===== src/rtl/multicycle_main_control.sv =====
// multicycle_main_control: main control FSM for the multi-cycle MIPS datapath.
// Sequences fetch/decode/execute/memory/writeback per opcode, stalls on memory
// wait states, traps on illegal opcodes and counts retired instructions.
// Optional feature: define MC_ADDI_EN to decode addi (opcode 001000) through
// ADDI_EXEC/ADDI_WB; without it, addi traps like any illegal opcode.
module multicycle_main_control #(
   parameter int RETIRE_W = 32
) (
   input  logic                clk,
   input  logic                rst_n,
   input  logic [5:0]          opcode,
   input  logic                mem_ready,
   output logic                pc_write,
   output logic                pc_write_cond,
   output logic                iord,
   output logic                mem_read,
   output logic                mem_write,
   output logic                ir_write,
   output logic                mem_to_reg,
   output logic                reg_dst,
   output logic                reg_write,
   output logic                alu_src_a,
   output logic [1:0]          alu_src_b,
   output logic [1:0]          alu_op,
   output logic [1:0]          pc_source,
   output logic                instr_done,
   output logic                illegal_op,
   output logic [RETIRE_W-1:0] retired,
   output logic [3:0]          state
);
   localparam logic [5:0] OP_RTYPE = 6'b000000;
   localparam logic [5:0] OP_J     = 6'b000010;
   localparam logic [5:0] OP_BEQ   = 6'b000100;
   localparam logic [5:0] OP_ADDI  = 6'b001000;
   localparam logic [5:0] OP_LW    = 6'b100011;
   localparam logic [5:0] OP_SW    = 6'b101011;

   typedef enum logic [3:0] {
      S_FETCH     = 4'd0,
      S_DECODE    = 4'd1,
      S_MEM_ADDR  = 4'd2,
      S_MEM_READ  = 4'd3,
      S_MEM_WB    = 4'd4,
      S_MEM_WRITE = 4'd5,
      S_EXECUTE   = 4'd6,
      S_ALU_WB    = 4'd7,
      S_BRANCH    = 4'd8,
      S_JUMP      = 4'd9,
      S_ADDI_EXEC = 4'd10,
      S_ADDI_WB   = 4'd11,
      S_TRAP      = 4'd12
   } state_t;

   state_t              r_state;
   logic [5:0]          r_opcode;
   logic [RETIRE_W-1:0] r_retired;
   logic                w_instr_done;

   // State sequencing, opcode capture in DECODE and retired-instruction count
   always_ff @(posedge clk or negedge rst_n) begin
      if (!rst_n) begin
         r_state   <= S_FETCH;
         r_opcode  <= '0;
         r_retired <= '0;
      end else begin
         if (w_instr_done)
            r_retired <= r_retired + RETIRE_W'(1);
         case (r_state)
            S_FETCH:     if (mem_ready) r_state <= S_DECODE;
            S_DECODE: begin
               r_opcode <= opcode;
               if (opcode == OP_LW || opcode == OP_SW) r_state <= S_MEM_ADDR;
               else if (opcode == OP_RTYPE)            r_state <= S_EXECUTE;
               else if (opcode == OP_BEQ)              r_state <= S_BRANCH;
               else if (opcode == OP_J)                r_state <= S_JUMP;
`ifdef MC_ADDI_EN
               else if (opcode == OP_ADDI)             r_state <= S_ADDI_EXEC;
`endif
               else                                    r_state <= S_TRAP;
            end
            S_MEM_ADDR:  r_state <= (r_opcode == OP_LW) ? S_MEM_READ : S_MEM_WRITE;
            S_MEM_READ:  if (mem_ready) r_state <= S_MEM_WB;
            S_MEM_WRITE: if (mem_ready) r_state <= S_FETCH;
            S_EXECUTE:   r_state <= S_ALU_WB;
`ifdef MC_ADDI_EN
            S_ADDI_EXEC: r_state <= S_ADDI_WB;
`endif
            S_TRAP:      r_state <= S_TRAP;
            default:     r_state <= S_FETCH;
         endcase
      end
   end

   // Moore decode of control strobes; only fetch strobes and the sw completion look at mem_ready
   always_comb begin
      pc_write      = 1'b0;
      pc_write_cond = 1'b0;
      iord          = 1'b0;
      mem_read      = 1'b0;
      mem_write     = 1'b0;
      ir_write      = 1'b0;
      mem_to_reg    = 1'b0;
      reg_dst       = 1'b0;
      reg_write     = 1'b0;
      alu_src_a     = 1'b0;
      alu_src_b     = 2'b00;
      alu_op        = 2'b00;
      pc_source     = 2'b00;
      w_instr_done  = 1'b0;
      illegal_op    = 1'b0;
      case (r_state)
         S_FETCH: begin
            mem_read  = 1'b1;
            alu_src_b = 2'b01;
            ir_write  = mem_ready;
            pc_write  = mem_ready;
         end
         S_DECODE:    alu_src_b = 2'b11;
         S_MEM_ADDR: begin
            alu_src_a = 1'b1;
            alu_src_b = 2'b10;
         end
         S_MEM_READ: begin
            mem_read = 1'b1;
            iord     = 1'b1;
         end
         S_MEM_WB: begin
            mem_to_reg   = 1'b1;
            reg_write    = 1'b1;
            w_instr_done = 1'b1;
         end
         S_MEM_WRITE: begin
            mem_write    = 1'b1;
            iord         = 1'b1;
            w_instr_done = mem_ready;
         end
         S_EXECUTE: begin
            alu_src_a = 1'b1;
            alu_op    = 2'b10;
         end
         S_ALU_WB: begin
            reg_dst      = 1'b1;
            reg_write    = 1'b1;
            w_instr_done = 1'b1;
         end
         S_BRANCH: begin
            alu_src_a     = 1'b1;
            alu_op        = 2'b01;
            pc_write_cond = 1'b1;
            pc_source     = 2'b01;
            w_instr_done  = 1'b1;
         end
         S_JUMP: begin
            pc_write     = 1'b1;
            pc_source    = 2'b10;
            w_instr_done = 1'b1;
         end
`ifdef MC_ADDI_EN
         S_ADDI_EXEC: begin
            alu_src_a = 1'b1;
            alu_src_b = 2'b10;
         end
         S_ADDI_WB: begin
            reg_write    = 1'b1;
            w_instr_done = 1'b1;
         end
`endif
         S_TRAP:      illegal_op = 1'b1;
         default:     illegal_op = 1'b0;
      endcase
   end

   assign instr_done = w_instr_done;
   assign retired    = r_retired;
   assign state      = r_state;

endmodule


===== config.mk =====
export PLATFORM = asap7
export DESIGN_NAME = multicycle_main_control
export DESIGN_NICKNAME = d
export VERILOG_FILES = /design/src/rtl/multicycle_main_control.sv
export SDC_FILE = /design/constraint.sdc
export NUM_CORES = 1
export LEC_CHECK = 0
export ABC_AREA = 1
export ABC_CLOCK_PERIOD_IN_PS = 500
export BUFFER_PORTS_ARGS = -buffer_cell BUFx4_ASAP7_75t_R
export CORE_MARGIN = 1.2
export CORE_UTILIZATION = 45
export CORNER = WC
export DETAILED_ROUTE_END_ITERATION = 8
export PLACE_DENSITY = 0.65
export SETUP_SLACK_MARGIN = 40.0
export SYNTH_ARGS = -nofsm -noshare
export SYNTH_HDL_FRONTEND = slang
export SYNTH_SLANG_ARGS = --single-unit

===== constraint.sdc =====
# times in ps, capacitances in fF
create_clock -name clk -period 500 [get_ports clk]
set_clock_uncertainty 20 [all_clocks]
set_input_delay 25 -clock clk [delete_from_list [all_inputs] [get_ports clk]]
set_output_delay 25 -clock clk [all_outputs]
set_load 3 [all_outputs]

===== asap7_excerpts/config.mk =====
# Excerpt of asap7/config.mk
# The design's config.mk overrides what is set with ?=.
export DONT_USE_CELLS          = *x1p*_ASAP7* *xp*_ASAP7*
export DONT_USE_CELLS          += SDF* ICG*
export MIN_ROUTING_LAYER       ?= M2
export MIN_CLK_ROUTING_LAYER   ?= M4
export MAX_ROUTING_LAYER       ?= M7

===== asap7_excerpts/tech.lef =====
# Excerpt of asap7/lef/asap7_tech_1x_201209.lef
LAYER M1
  TYPE ROUTING ;
  DIRECTION VERTICAL ;
  PITCH 0.036 ;
  WIDTH 0.018 ;
END M1
LAYER M2
  TYPE ROUTING ;
  DIRECTION HORIZONTAL ;
  WIDTH 0.018 ;
  PITCH 0.045 0.036 ;
END M2
LAYER M3
  TYPE ROUTING ;
  DIRECTION VERTICAL ;
  PITCH 0.036 ;
  WIDTH 0.018 ;
END M3
LAYER M4
  TYPE ROUTING ;
  DIRECTION HORIZONTAL ;
  PITCH 0.048 ;
  WIDTH 0.024 ;
END M4
LAYER M5
  TYPE ROUTING ;
  DIRECTION VERTICAL ;
  PITCH 0.048 ;
  WIDTH 0.024 ;
END M5
LAYER M6
  TYPE ROUTING ;
  DIRECTION HORIZONTAL ;
  PITCH 0.064 ;
  WIDTH 0.032 ;
END M6
LAYER M7
  TYPE ROUTING ;
  DIRECTION VERTICAL ;
  PITCH 0.064 ;
  WIDTH 0.032 ;
  TYPE ROUTING ;
  DIRECTION VERTICAL ;
END M7
# Excerpt of asap7/lef/asap7sc7p5t_28_R_1x_220121a.lef
SITE asap7sc7p5t
  CLASS CORE ;
  SIZE 0.054 BY 0.270 ;
END asap7sc7p5t

===== asap7_excerpts/setRC.tcl =====
# Excerpt of asap7/setRC.tcl
# kohm/um and fF/um, for estimates until the routed wires are extracted.
set_layer_rc -layer M2 -resistance 4.62311E-02 -capacitance 1.84542E-01
set_layer_rc -layer M3 -resistance 3.63251E-02 -capacitance 1.53955E-01
set_layer_rc -layer M4 -resistance 2.03083E-02 -capacitance 1.89434E-01
set_layer_rc -layer M5 -resistance 1.93005E-02 -capacitance 1.71593E-01
set_layer_rc -layer M6 -resistance 1.18619E-02 -capacitance 1.76146E-01
set_layer_rc -layer M7 -resistance 1.25311E-02 -capacitance 1.47030E-01
set_wire_rc -signal -resistance 3.23151E-02 -capacitance 1.73323E-01
set_wire_rc -clock -resistance 5.13971E-02 -capacitance 1.44549E-01

===== asap7_excerpts/cells.lib =====
/* Excerpt of the cell library that the flow read, with its values unchanged. It holds, for a
   selection of cell families, the type with the most total area after synthesis of the first run.
   It also covers part of the worst setup path after layout of the first run. Some of that path's
   arcs have their delay table, with only the index points near the path's slews and loads. All
   files have the units and conditions of the first. Other cells, attributes and tables are omitted.
   */
/* asap7/lib/NLDM/asap7sc7p5t_INVBUF_RVT_SS_nldm_220122.lib.gz */
library (asap7sc7p5t_INVBUF_RVT_SS_nldm_211120) {
  delay_model : table_lookup;
  capacitive_load_unit (1,ff);
  leakage_power_unit : "1pW";
  time_unit : "1ps";
  voltage_unit : "1V";
  input_threshold_pct_fall : 50;
  input_threshold_pct_rise : 50;
  nom_temperature : 100;
  nom_voltage : 0.63;
  output_threshold_pct_fall : 50;
  output_threshold_pct_rise : 50;
  slew_lower_threshold_pct_fall : 10;
  slew_lower_threshold_pct_rise : 10;
  slew_upper_threshold_pct_fall : 90;
  slew_upper_threshold_pct_rise : 90;
  operating_conditions (PVT_0P63V_100C) {
    process : 1;
    temperature : 100;
    voltage : 0.63;
  }
  lu_table_template (delay_template_7x7_x1) {
    variable_1 : input_net_transition;
    variable_2 : total_output_net_capacitance;
  }
  cell (BUFx3_ASAP7_75t_R) {
    area : 0.08748;
    pin (Y) {
      direction : output;
      function : "A";
      max_capacitance : 92.16;
      timing () {
        related_pin : "A";
        timing_sense : positive_unate;
        timing_type : combinational;
        cell_fall (delay_template_7x7_x1) {
          index_1 ("20, 40");
          index_2 ("1.44, 2.88, 5.76");
          values ( \
            "30.0864, 33.4763, 39.1304", \
            "37.0392, 40.4033, 46.0787" \
          );
        }
      }
    }
    pin (A) {
      direction : input;
      capacitance : 0.587707;
      rise_capacitance : 0.587656;
      fall_capacitance : 0.587707;
    }
  }
  cell (INVx2_ASAP7_75t_R) {
    area : 0.05832;
    pin (Y) {
      direction : output;
      function : "!A";
      max_capacitance : 92.16;
      timing () {
        related_pin : "A";
        timing_sense : negative_unate;
        timing_type : combinational;
        cell_fall (delay_template_7x7_x1) {
          index_1 ("20, 40, 80");
          index_2 ("1.44, 2.88");
          values ( \
            "12.669, 16.7959", \
            "17.0873, 22.8326", \
            "23.0666, 31.2309" \
          );
        }
      }
    }
    pin (A) {
      direction : input;
      capacitance : 1.10936;
      rise_capacitance : 1.10936;
      fall_capacitance : 1.10765;
    }
  }
}
/* asap7/lib/NLDM/asap7sc7p5t_SEQ_RVT_SS_nldm_220123.lib */
library (asap7sc7p5t_SEQ_RVT_SS_nldm_220123) {
  lu_table_template (delay_template_7x7) {
    variable_1 : input_net_transition;
    variable_2 : total_output_net_capacitance;
  }
  cell (DFFASRHQNx1_ASAP7_75t_R) {
    area : 0.37908;
    leakage_power () {
      value : 4004.39;
    }
    pin (QN) {
      direction : output;
      function : "IQN";
      max_capacitance : 46.08;
      timing () {
        related_pin : "CLK";
        timing_sense : non_unate;
        timing_type : rising_edge;
        cell_fall (delay_template_7x7) {
          index_1 ("40, 80, 160");
          index_2 ("5.76, 11.52, 23.04");
          values ( \
            "136.878, 169.595, 227.733", \
            "147.952, 180.674, 238.76", \
            "163.615, 196.357, 254.443" \
          );
        }
      }
    }
    pin (CLK) {
      direction : input;
      capacitance : 0.433982;
      rise_capacitance : 0.433982;
      fall_capacitance : 0.433396;
    }
    pin (D) {
      direction : input;
      capacitance : 0.527811;
      rise_capacitance : 0.527811;
      fall_capacitance : 0.521693;
    }
    pin (RESETN) {
      direction : input;
      capacitance : 0.704025;
      rise_capacitance : 0.704025;
      fall_capacitance : 0.701066;
    }
    pin (SETN) {
      direction : input;
      capacitance : 1.02641;
      rise_capacitance : 1.02641;
      fall_capacitance : 1.0259;
    }
    ff (IQN,IQNN) {
      clear : "!SETN";
      clocked_on : "CLK";
      next_state : "!D";
      preset : "!RESETN";
    }
  }
}
/* asap7/lib/NLDM/asap7sc7p5t_SIMPLE_RVT_SS_nldm_211120.lib.gz */
library (asap7sc7p5t_SIMPLE_RVT_SS_nldm_211120) {
  lu_table_template (delay_template_7x7_x1) {
    variable_1 : input_net_transition;
    variable_2 : total_output_net_capacitance;
  }
  cell (NAND2x1_ASAP7_75t_R) {
    area : 0.08748;
    leakage_power () {
      value : 1019.9;
    }
    pin (Y) {
      direction : output;
      function : "(!A) + (!B)";
      max_capacitance : 46.08;
      timing () {
        related_pin : "B";
        timing_sense : negative_unate;
        timing_type : combinational;
        cell_rise (delay_template_7x7_x1) {
          index_1 ("5, 10, 20");
          index_2 ("0.72, 1.44");
          values ( \
            "12.3744, 17.2705", \
            "13.9611, 18.9133", \
            "17.548, 22.3197" \
          );
        }
      }
    }
    pin (A) {
      direction : input;
      capacitance : 0.924899;
      rise_capacitance : 0.924899;
      fall_capacitance : 0.89242;
    }
    pin (B) {
      direction : input;
      capacitance : 0.924444;
      rise_capacitance : 0.924352;
      fall_capacitance : 0.924444;
    }
  }
  cell (NOR2x1_ASAP7_75t_R) {
    area : 0.08748;
    leakage_power () {
      value : 1352.53;
    }
    pin (Y) {
      direction : output;
      function : "(!A * !B)";
      max_capacitance : 46.08;
      timing () {
        related_pin : "A";
        timing_sense : negative_unate;
        timing_type : combinational;
        cell_fall (delay_template_7x7_x1) {
          index_1 ("10, 20, 40, 80");
          index_2 ("0.72, 1.44");
          values ( \
            "13.7228, 17.4208", \
            "17.4058, 21.118", \
            "23.6587, 28.3449", \
            "32.5823, 38.8807" \
          );
        }
      }
    }
    pin (A) {
      direction : input;
      capacitance : 0.940205;
      rise_capacitance : 0.913092;
      fall_capacitance : 0.940205;
    }
    pin (B) {
      direction : input;
      capacitance : 0.955654;
      rise_capacitance : 0.955654;
      fall_capacitance : 0.953931;
    }
  }
  cell (XOR2x2_ASAP7_75t_R) {
    area : 0.16038;
    leakage_power () {
      value : 3291.53;
    }
    pin (Y) {
      direction : output;
      function : "(A * !B) + (!A * B)";
      max_capacitance : 92.16;
    }
    pin (A) {
      direction : input;
      capacitance : 0.847255;
      rise_capacitance : 0.783507;
      fall_capacitance : 0.847255;
    }
    pin (B) {
      direction : input;
      capacitance : 0.901156;
      rise_capacitance : 0.901156;
      fall_capacitance : 0.893152;
    }
  }
}

Word-level counts from Yosys, hierarchy flattened
Index checks and enable logic that the tools add are counted.

operators by class
  add/subtract/negate cells = 1
  eq/ne operators = 18
  mux-type cells = 24
  reduce and logical (&&, ||, !) cells = 9

operators by type and width
  operator                                              count
  adder 32 x 1 -> 32 bit (second input constant)        1
  one-hot mux 4 bit (7 select lines)                    1
  2-to-1 mux 4 bit                                      5
  equality test 6 bit (second input constant)           3
  equality test 4 x 3 -> 1 bit (second input constant)  4
  equality test 4 bit (second input constant)           3
  2-to-1 mux 1 bit                                      10
  2-to-1 mux 3 bit                                      3
  equality test 4 x 2 -> 1 bit (second input constant)  2
  one-hot mux 2 bit (2 select lines)                    2
  equality test 6 x 2 -> 1 bit (second input constant)  1
  equality test 6 x 3 -> 1 bit (second input constant)  1
  zero test 6 bit                                       1
  inequality test 2 bit (second input constant)         3
  one-hot mux 2 bit (3 select lines)                    1
  OR reduction 2 bit                                    3
  equality test 4 x 1 -> 1 bit (second input constant)  1
  zero test 4 bit                                       1
  one-hot mux 1 bit (2 select lines)                    2
  OR reduction 4 bit                                    1
  AND reduction 3 bit                                   1
  OR reduction 3 bit                                    1
  logical OR 1 bit                                      1

storage, ports and cells
  bits in registers = 42
  bits of input ports = 9
  logic and storage cells = 55

Depth between registers and ports, before layout
Gate-level depths: netlist of the first run.

  depth in word-level cells = 6
  depth in mapped cells = 10

Least setup slack after synthesis of the first run
Ideal clock, no wire load.

  path type = reg2reg
  start = register r_state[3] (netlist: state[3])
  end = register r_retired[1] (netlist: retired[1])
  library setup time = 39.2 ps
  arrival = 403.1 ps
  required time = 440.8 ps
  slack = 37.7 ps
  stages on the path, launching flop included = 8
  period minus slack after synthesis = 462.3 ps
  cell sequence = DFFASRHQNx1 -> INVx2 -> AND3x2 -> AOI21x1 -> NAND2x2 -> BUFx12f -> NAND2x1 -> AOI22x1

between the ends
  cells in the longest elaborated chain, start to end = 3
  elaborated cells between the ends (all ways) = 7

RTL lines
  item                                                                 line  RTL
  start: declaration                                                   54    state_t r_state;
  start signal: assignment                                             81    S_MEM_ADDR: r_state <= (r_opcode == OP_LW) ? S_MEM_READ : S_MEM_WRITE;
  equality test 4 bit or equality test 4 x 3 -> 1 bit (tied branches)  111   case (r_state)
  OR reduction 4 bit (no source line)                                  --
  one-hot mux 1 bit (2 select lines) (*)                               111
  via instr_done                                                       26    output logic instr_done,
  end signal: assignment                                               67    r_retired <= r_retired + RETIRE_W'(1);
  end: declaration                                                     56    logic [RETIRE_W-1:0] r_retired;

Mark *: on every way through the listed nets, which the timed path passes. The rest lies on a longest branch.
A chain may end at the register's enable or synchronous reset.

Worst setup path after layout of the first run
  start = register r_state[0] (netlist: state[0])
  end = output port pc_write

between the ends
  cells in the longest elaborated chain, start to end = 2
  elaborated cells between the ends (all ways) = 3

RTL lines
  item                                                    line  RTL
  equality test 4 bit or zero test 4 bit (tied branches)  111
  one-hot mux 1 bit (2 select lines) (*)                  111
  end: declaration                                        13    output logic pc_write,

Mark *: on every way between the ends. The rest lies on a longest branch, timed or not.

Cells and area after synthesis of the first run, for the excerpt's cell types
instances and area
  cell type                      count  area of all instances (um^2)
  DFFASRHQNx1                    42     15.921
  NOR2x1                         78     6.823
  NAND2x1                        54     4.724
  XOR2x2                         22     3.528
  INVx2                          11     0.642
  BUFx3                          2      0.175
  types not in the excerpt (24)  162    16.053
  all cells                      371    47.866

Worst setup path after layout of the first run, arc by arc
Loads are pin plus wire capacitance. Wire resistance can move a delay away from a plain table lookup.

start of the path
  path type = reg2out
  launch clock arrival = 84.4 ps

arc by arc
  cell type    timing arc  edges         wire delay to the input (ps)  input transition (ps)  fanout  load (fF)  cell delay (ps)  output arrival (ps)
  DFFASRHQNx1  CLK to QN   rise to fall  0.0                           61.7                   4       6.32       145.9            230.4
  NAND2x2      B to Y      fall to rise  0.3                           94.0                   2       1.90       35.7             266.4
  INVx2        A to Y      rise to fall  0.1                           40.2                   3       2.34       20.6             287.1
  BUFx3        A to Y      fall to fall  0.2                           21.9                   1       1.03       29.8             317.1
  NAND2x1      B to Y      fall to rise  0.1                           11.2                   1       1.02       16.4             333.6
  NOR2x1       A to Y      rise to fall  0.1                           27.4                   2       1.11       21.9             355.5
  AO21x1       B to Y      fall to fall  0.1                           21.6                   1       1.41       39.7             395.3
  BUFx6f       A to Y      fall to fall  0.2                           22.1                   1       3.26       29.9             425.3

at the end point
  arrival = 425.6 ps
  required time = 455.0 ps
  slack = 29.4 ps

==> results of run 1 <==
==> kinds of logic after synthesis <==
group	synth area share
simple gates	0.3935
buf+inv	0.09382
compound gates	0.09808
flops	0.3326
xor+xnor	0.08102
other cells	0.0009138
==> layout make-up <==
type | count | area, um2
Fill cell | 584 | 37.88
Tap cell | 74 | 2.158
Multi-Input combinational cell | 256 | 28.05
Clock inverter | 1 | 0.07290
Clock buffer | 7 | 0.7727
Sequential cell | 42 | 15.92
Inverter | 62 | 3.164
Tie cell | 42 | 1.837
Timing Repair Buffer | 129 | 12.64
==> synth_stat cells, drive strengths merged <==
master and number:
NAND2 66, OAI21 13, NOR2 80, XOR2 24, NAND3 11, TIEHI 1
AO21 16, AND2 13, INV 62, AOI21 8, OR3 1, OA21 2
AOI22 2, NOR3 8, AND3 8, AOI211 2, BUF 10, DFFASRHQN 42
AND4 2
==> per-stage QoR <==
step	cell area [um2]	util
after CTS	61.63	0.6013
after floorplan	49.76	-
after detailed placement	57.71	0.5630
after global routing	64.62	0.6304
after global placement	57.71	0.5630
final	64.62	0.6304
==> layer usage <==
metal	track usage	up-vias	share of wire
M7	0	-	0
M6	0	0	0
M5	0.02202	0	0.035
M4	0.01969	41	0.053
M3	0.1507	122	0.49
M2	0.1797	1902	0.42
M1	-	1406	-
==> power by group through the flow <==
stage	combinational, mW	clock, mW	sequential (mW)
floorplan	0.231	0	0.124
global placement	0.286	0	0.129
detailed placement	0.287	0	0.129
CTS	0.314	0.0497	0.126
global route	0.361	0.0518	0.127
finish	0.346	0.0487	0.124
==> registers in the layout, indices dropped and copies added, names as in the netlist <==
| signal | cells |
|---|---|
| r_opcode | 6 |
| state | 4 |
| retired | 32 |
==> worst reg2reg max path: cells and delay by family, from the launching register on <==
family | cells | stage delay, ps
buffers and inverters | 1 | 42
DFF | 1 | 141
AOI/OAI and AO/OA | 2 | 78
and+or+nand+nor | 3 | 99
xor gates and xnor gates | 1 | 51
==> final timing paths <==
path                       startpoint           to  slack [ps]  depth (start not counted)
min in group asynchronous       rst_n  retired[18]           8                          5
hold reg to reg            retired[5]   retired[5]          86                          1
hold / removal              opcode[4]  r_opcode[4]           7                          4
setup / recovery             state[0]     pc_write          29                          7
setup reg to reg             state[0]  retired[25]          46                          7
max in group asynchronous       rst_n     state[3]         400                          5
==> timing repair <==
action,CTS,global route
pin swaps,6,14
gates cloned,0,0
setup buffers,15,21
hold buffers,17,4
hold endpoints to repair,51,5
endpoints found under the setup margin,16,33
==> flow_summary.ini, run 1 <==
[status]
outcome = finished clean

[sta]
finalCriticalPeriod_ps = 470.6
setup_tns_ps = 0
finalWorstSetupSlack_ps = 29.38
post-route-period-util = 0.9412
tightest_slew_ps = 118.2
timing.fmax_mhz = 2125
slew_headroom = 0.6306
grt_setup_unrepaired = true
hold_viol_final = 0
finalSetupViolCount = 0
slew_viol_final = 0
holdWs_ps = 6.587

[worst_setup_path]
max_stage_delay_ps = 146
worst_ep_arrival_time_ps = 426
crit_path_end_kind = output port
startpoint_type = flip-flop
critPathMaxFanout = 4
cp_num_buf_inv = 3
cp.required_ps = 455
critPathSlowestCell = DFFASRHQNx1
critical_path_class = flip-flop to output port
path_delay_family = flip-flops
path_cells = NAND2x2 > INVx2 > BUFx3 > NAND2x1 > NOR2x1 > AO21x1 > BUFx6f

[clock_tree]
clkTransAtPathRegs_ps = 62
cts-htree-levels = 2
cts_tree = done
cts_root_buffer = BUFx2
cts_sinks = 42
clockBufferDepth = 2
clk_latency_ps = 86
cts_buffers = 5

[die]
start_util = 0.4670
die_y_um = 12.71
core_um2 = 102.5
core.rowCount = 37
ios = 63
die_w_um = 12.71
die_area_um2 = 161.6

[hold_path]
min_path_type = input port to flip-flop

[placement]
dp.final_hpwl_um = 760.6
dp.cells = 548
port_buffers = 62
place_congestion = 0.5871
dp_slack_ps = 37.11

[final_layout]
fin_cells = 613
syn_to_final_growth_pct = 35.00
n_antenna_cell = 0
layout_commonest_cell = NOR2x1
final_nets = 547
final_cell_mix = NOR2x1, BUFx4, BUFx2
drive_gt1_frac = 0.3989

[synth]
synth_area_um2 = 47.87
synth_cell_types = 30
yosysTopAreaCell = DFFASRHQNx1
synthTopCellsByArea = DFFASRHQNx1, NOR2x1, NAND2x1, XOR2x2, INVx1
yosysWarnings = 1
synth_top_area_share = 0.3326
synthCells = 371
avgSynthCellArea_um2 = 0.1290
ys_seq_area_frac = 0.3326
ys_ff_latch = 42

[drt]
drtPass1Iterations = 3
vias = 3471
wl_m4_um = 52
vias_per_cell = 5.662
drtAntennaViolNets = 0
m3_wirelength_um = 485
wl_m2_um = 418
drcViolationCount = 0
drt-initial-drc-count = 38
wl_per_cell_um = 1.615
routed_wirelength_um = 990

[global_route]
grt_pass1_vias = 3336
grt_overflow = 0
grt_pass1_wl_um = 1616
grt_max_degree = 43
grt_usage = 0.07617

[power]
switching_share = 0.4575
ir_worst_vdd_uv = 3744
p_per_area_mw_per_mm2 = 8030
pwr-share-seq = 0.240
power_mw = 0.5189
combPwrFrac = 0.666
p_int_mw = 0.2807
power.net_switching_mw = 0.2374
p_clk_frac = 0.094
p_leak_nw = 791.8

[job]
drv_cap = 0
(Power assumes the default switching activity.)
==> inputs of run 2 (changes only) <==
--- a/config.mk
+++ b/config.mk
@@ -6,13 +6,14 @@
 export NUM_CORES = 1
 export LEC_CHECK = 0
 export ABC_AREA = 1
-export ABC_CLOCK_PERIOD_IN_PS = 500
+export ABC_CLOCK_PERIOD_IN_PS = 410
 export BUFFER_PORTS_ARGS = -buffer_cell BUFx4_ASAP7_75t_R
 export CORE_MARGIN = 1.2
 export CORE_UTILIZATION = 45
 export CORNER = WC
+export CTS_CLUSTER_DIAMETER = 40
 export DETAILED_ROUTE_END_ITERATION = 8
-export PLACE_DENSITY = 0.65
+export PLACE_DENSITY = 0.67
 export SETUP_SLACK_MARGIN = 40.0
 export SYNTH_ARGS = -nofsm -noshare
 export SYNTH_HDL_FRONTEND = slang
==> constraint.sdc (replaced) <==
# times in ps, capacitances in fF
create_clock -name clk -period 410 [get_ports clk]
set_clock_uncertainty 20 [all_clocks]
set_input_delay 20.5 -clock clk [delete_from_list [all_inputs] [get_ports clk]]
set_output_delay 20.5 -clock clk [all_outputs]
set_load 3 [all_outputs]
==> run 2 against run 1 <==
  * The flow now finishes with violations (negative setup slack)
  * Worst setup slack got worse by 80 ps
  * Clock-buffer cell count rose by 1
  * Total power rose by 50%
  * Final area rose by 11%
  * Flip-flop and latch count did not move
  * Sequential share of layout area fell by 2.4 points
  * Highest routed layer unchanged
  * Routed wire length rose by 6.7%
==> flow_summary.ini, run 2 (synthesized netlist as in run 1, its figures left out) <==
[clock_tree]
clockBufferDepth = 2
clkTransAtPathRegs_ps = 56
clk_latency_ps = 83
cts-htree-levels = 2
cts_sinks = 42
cts_root_buffer = BUFx2
cts_tree = done
cts_buffers = 5

[job]
drv_cap = 0

[worst_setup_path]
crit_start = state[3]
r2r_setup_slack_ps = -35
startpoint_type = flip-flop
reg2reg_to = retired[16]
crit_path_frequent_cell = BUFx6f
path_cells = BUFx3 > BUFx6f > AND3x4 > BUFx6f > AO21x1 > BUFx6f
cp_num_buf_inv = 4
reg2regPathDepth = 12
max_stage_delay_ps = 128
critPathSlowestCell = DFFASRHQNx1
cp.required_ps = 370
critPathMaxFanout = 4
rr_startpoint = state[2]
worst_ep_arrival_time_ps = 420
cp.depth = 6
path_delay_family = buffers and inverters
critical_path_class = flip-flop to output port
crit_path_end_kind = output port
crit_end = alu_src_a

[final_layout]
final_cell_mix = NOR2x1, BUFx2, BUFx6f
n_antenna_cell = 0
largest_reg_flops = 32
layout_commonest_cell = NOR2x1
final_nets = 586
syn_to_final_growth_pct = 49.71
drive_gt1_frac = 0.4689
fin_cells = 652

[die]
die_y_um = 12.71
ios = 63
core.rowCount = 37
die_w_um = 12.71
start_util = 0.4670
core_um2 = 102.5
die_area_um2 = 161.6

[drt]
drt-initial-drc-count = 54
routed_wirelength_um = 1056
vias_per_cell = 5.725
drcViolationCount = 0
drtPass1Iterations = 2
vias = 3733
wl_per_cell_um = 1.620
drtAntennaViolNets = 0

[power]
p_leak_nw = 982.5
p_per_area_mw_per_mm2 = 10860
combPwrFrac = 0.737
power.net_switching_mw = 0.3295
ir_worst_vdd_uv = 6556
switching_share = 0.4233
p_clk_frac = 0.073
power_mw = 0.7784
pwr-share-seq = 0.189
p_int_mw = 0.4479

[status]
outcome = complete, but fails checks
violations = negative setup slack

[placement]
dp.final_hpwl_um = 780.5
place_congestion = 0.5651
port_buffers = 62
dp.cells = 590

[global_route]
grt_pass1_vias = 3548
grt_pass1_wl_um = 1672
grt_overflow = 0
grt_usage = 0.07791
grt_max_degree = 43

[sta]
tightest_slew_ps = 102.8
finalCriticalPeriod_ps = 460.2
finalWorstSetupSlack_ps = -50.22
slew_viol_final = 0
grt_setup_unrepaired = true
finalSetupViolCount = 47
timing.fmax_mhz = 2173
hold_viol_final = 0
post-route-period-util = 1.122
slew_headroom = 0.6789

[hold_path]
min_path_type = input port to flip-flop
run 2: changes by cell type in the layout (fill, tap and decap cells not counted), moves of 2 or more:
| cell | previous run | this run |
|---|---|---|
| NOR2x2 | 3 | 10 |
| BUFx3 | 12 | 17 |
| AND2x4 | 2 | 4 |
| INVx1 | 44 | 39 |
| BUFx6f | 10 | 47 |
| BUFx12f | 3 | 7 |
| BUFx2 | 51 | 57 |
| AND2x2 | 11 | 9 |
| NAND2x1 | 49 | 44 |
| NAND2x2 | 17 | 22 |
| NOR2x1 | 77 | 70 |
| BUFx4f | 5 | 1 |
| BUFx4 | 53 | 45 |
| INVx3 | 2 | 4 |
run 2: worst min path at each step:
stage	from	end	slack, ps	cells past startpoint
finish	mem_ready	state[2]	8	5
global route	opcode[4]	r_opcode[4]	2	4
CTS	mem_ready	state[2]	3	5
detailed placement	rst_n	retired[17]	43	1
global placement	rst_n	retired[31]	42	1
floorplan	rst_n	r_opcode[0]	-28	0
run 2: tightest hold or removal path: stages:
cell	delay, ps
BUFx2	19
BUFx4	36
AOI21x1	27
NOR3x1	22
AOI21x1	14
run 2: final cells by class:
type / count / area [um2]
Tap cell: 74 / 2.158
Sequential cell: 42 / 15.92
Multi-Input combinational cell: 256 / 28.97
Fill cell: 549 / 30.84
Tie cell: 42 / 1.837
Inverter: 62 / 3.353
Timing Repair Buffer: 168 / 18.60
Clock buffer: 8 / 0.8165
run 2: stage by stage:
stage                     worst slack [ps]  hold WS (ps)  cell area, um2  TNS (ps)  utilization
after CTS                           -48.79         2.577           68.57    -781.2       0.6690
after detailed placement            -6.969         42.67           61.79    -24.21       0.6028
after floorplan                     -47.45        -27.75           50.16    -920.1            -
after global placement              -2.484         41.92           61.79    -5.987       0.6028
final                               -50.22         7.747           71.66     -1171       0.6991
after global routing                -65.56         1.972           71.66     -1758       0.6991
run 2: routing by layer:
layer  vias to the layer above  track usage  wire length (um)
M5                           0      0.01527                28
M1                        1485            -                 -
M7                           -            0                 0
M4                          41      0.01969                68
M3                         170       0.1568               528
M6                           0            0                 0
M2                        2037       0.1874               430
run 2: power by group through the flow:
stage          clock [mW]  combinational, mW  sequential (mW)
2_1_floorplan           0              0.287            0.151
3_5_place_dp            0              0.417            0.150
6_report           0.0570              0.574            0.147
3_3_place_gp            0              0.415            0.149
4_1_cts            0.0580              0.520            0.147
5_1_grt            0.0604              0.596            0.150
run 2: what timing repair did:
item | 4_1_cts | 5_1_grt
endpoints found under the setup margin | 58 | 65
pin swaps | 23 | 21
setup buffers | 19 | 16
hold buffers | 17 | 0
endpoints found under the hold margin | 51 | 0
cloned | 1 | 1
==> inputs of run 3 (changes only) <==
==> constraint.sdc (replaced) <==
# times in ps, capacitances in fF
create_clock -name clk -period 410 [get_ports clk]
set_clock_uncertainty 20 [all_clocks]
set_input_delay 20.5 -clock clk [delete_from_list [all_inputs] [get_ports clk]]
set_output_delay 20.5 -clock clk [all_outputs]
set_load 0.5 [all_outputs]
==> run 3 against run 2 <==
  * The flow still finishes with violations (negative setup slack)
  * Register-to-register slack worse by 11 ps
  * Utilization down 0.94 points
  * Non-clock buffer count up 6
  * Maximum frequency up 0.96%
  * Final area down 1.3%
  * Clock power down 19%
  * First-iteration DRC count down 24%
  * Worst setup slack better by 4.4 ps
  * Critical path type is now flip-flop to flip-flop
  * Highest routed layer unchanged
==> flow_summary.ini, run 3 (synthesized netlist as in run 1, its figures left out) <==
[status]
outcome = complete, but fails checks
violations = negative setup slack

[worst_setup_path]
critPathMaxFanout = 4
critical_path_class = flip-flop to flip-flop
startpoint_type = flip-flop
crit_path_end_kind = flip-flop
cp.required_ps = 450
worst_ep_arrival_time_ps = 496

[placement]
place_congestion = 0.5694
placed_area_um2 = 61.88
dp.cells = 594
dp_slack_ps = -27.54
port_buffers = 62
dp.final_hpwl_um = 802.7

[final_layout]
register_area_um2 = 15.92
utilization = 0.6898
layout_commonest_cell = BUFx2
drive_gt1_frac = 0.4795
n_antenna_cell = 0
final_cell_mix = BUFx2, NOR2x1, NAND2x1, BUFx4
multiInputGateArea_um2 = 29.16
final_area_um2 = 70.70
largest_reg_flops = 32
final_nets = 592
fin_cells = 658
syn_to_final_growth_pct = 47.70
num-fill-cells = 555

[global_route]
grt_max_degree = 43
grt_pass1_wl_um = 1775
grt_overflow = 0
grt_usage = 0.08285
grt_pass1_vias = 3692

[sta]
finalCriticalPeriod_ps = 455.8
slew_headroom = 0.6552
tightest_slew_ps = 110.3
timing.fmax_mhz = 2194
holdWs_ps = 5.681
slew_viol_final = 0
hold_viol_final = 0
grt_setup_unrepaired = true
post-route-period-util = 1.112
finalSetupViolCount = 52
finalWorstSetupSlack_ps = -45.84

[die]
core_um2 = 102.5
die_area_um2 = 161.6
start_util = 0.4670
core.rowCount = 37
die_w_um = 12.71
die_y_um = 12.71
ios = 63

[hold_path]
min_path_type = input port to flip-flop

[drt]
routed_wirelength_um = 1116
wl_per_cell_um = 1.696
drcViolationCount = 0
drtAntennaViolNets = 0
vias_per_cell = 5.719
drtPass1Iterations = 3
drt-initial-drc-count = 41
vias = 3763

[job]
drv_cap = 0

[clock_tree]
clockBufferDepth = 2
cts_buffers = 5
clkTransAtPathRegs_ps = 62
cts_tree = done
cts_root_buffer = BUFx2
cts-htree-levels = 2
clk_latency_ps = 84
cts_sinks = 42

[power]
ir_worst_vdd_uv = 5217
p_leak_nw = 939.5
p_per_area_mw_per_mm2 = 9803
## run 3: cell types whose count changed in the layout (fill, tap and decap cells not counted), moves of 3 or more
cell	before	now
BUFx12f	7	3
BUFx2	57	69
BUFx3	17	22
BUFx4f	1	7
BUFx6f	47	35
NOR2x1	70	67
NOR2x2	10	13
## run 3: layer usage
layer  global-route usage  vias up  wire length (um)
M6                      0        0                 0
M5                0.01977        0                32
M4                0.02018       47                80
M3                 0.1715      177               567
M2                 0.1909     2042               435
M7                      0        -                 0
M1                      -     1497                 -
## run 3: what timing repair did
item | CTS | global route
setup buffers | 27 | 10
gates cloned | 1 | 0
setup endpoints to repair | 61 | 62
hold buffers | 18 | 0
hold endpoints to repair | 51 | 0
pin swaps | 24 | 18
## run 3: path summary, 6_finish.rpt
| check | from | end | slack (ps) | depth (start not counted) |
|---|---|---|---|---|
| max in group asynchronous | rst_n | retired[18] | 313 | 5 |
| worst max-delay path | state[2] | retired[7] | -46 | 10 |
| worst min-delay path | opcode[1] | r_opcode[1] | 6 | 4 |
| min in group asynchronous | rst_n | retired[0] | 11 | 5 |
| worst max register to register | state[2] | retired[7] | -46 | 10 |
| worst min register to register | r_opcode[2] | r_opcode[2] | 95 | 2 |
## run 3: area by class of cell
| class | instances | share of cell area |
|---|---|---|
| multi-input cells | 256 | 0.4125 |
| repair buffers | 174 | 0.2510 |
| flip-flops and latches | 42 | 0.2252 |
| inverters | 62 | 0.04661 |
| well taps | 74 | 0.03052 |
| tie cells | 42 | 0.02598 |
| clock buffers | 7 | 0.007218 |
| clock inverters | 1 | 0.001031 |
## run 3: critical path: stages (launching register included)
cell	delay, ps
DFFASRHQNx1	113
BUFx3	47
INVx8	13
NAND2x2	18
NOR2x2	23
AOI21x1	29
NAND2x2	29
BUFx3	37
BUFx4f	34
NAND2x1	17
XOR2x2	50
## run 3: report_power, final
group | switching (mW) | internal [mW]
combinational | 0.229 | 0.269
clock | 0.0318 | 0.0143
sequential | 0.0293 | 0.120
## run 3: through the flow
| stage | TNS (ps) | power, mW |
|---|---|---|
| final | -1365 | 0.6931 |
| after global routing | -2178 | 0.7194 |
| after CTS | -800.6 | 0.6638 |
| after detailed placement | -240.7 | 0.5319 |
| after global placement | -130.6 | 0.5281 |
| after floorplan | -611.4 | 0.4049 |
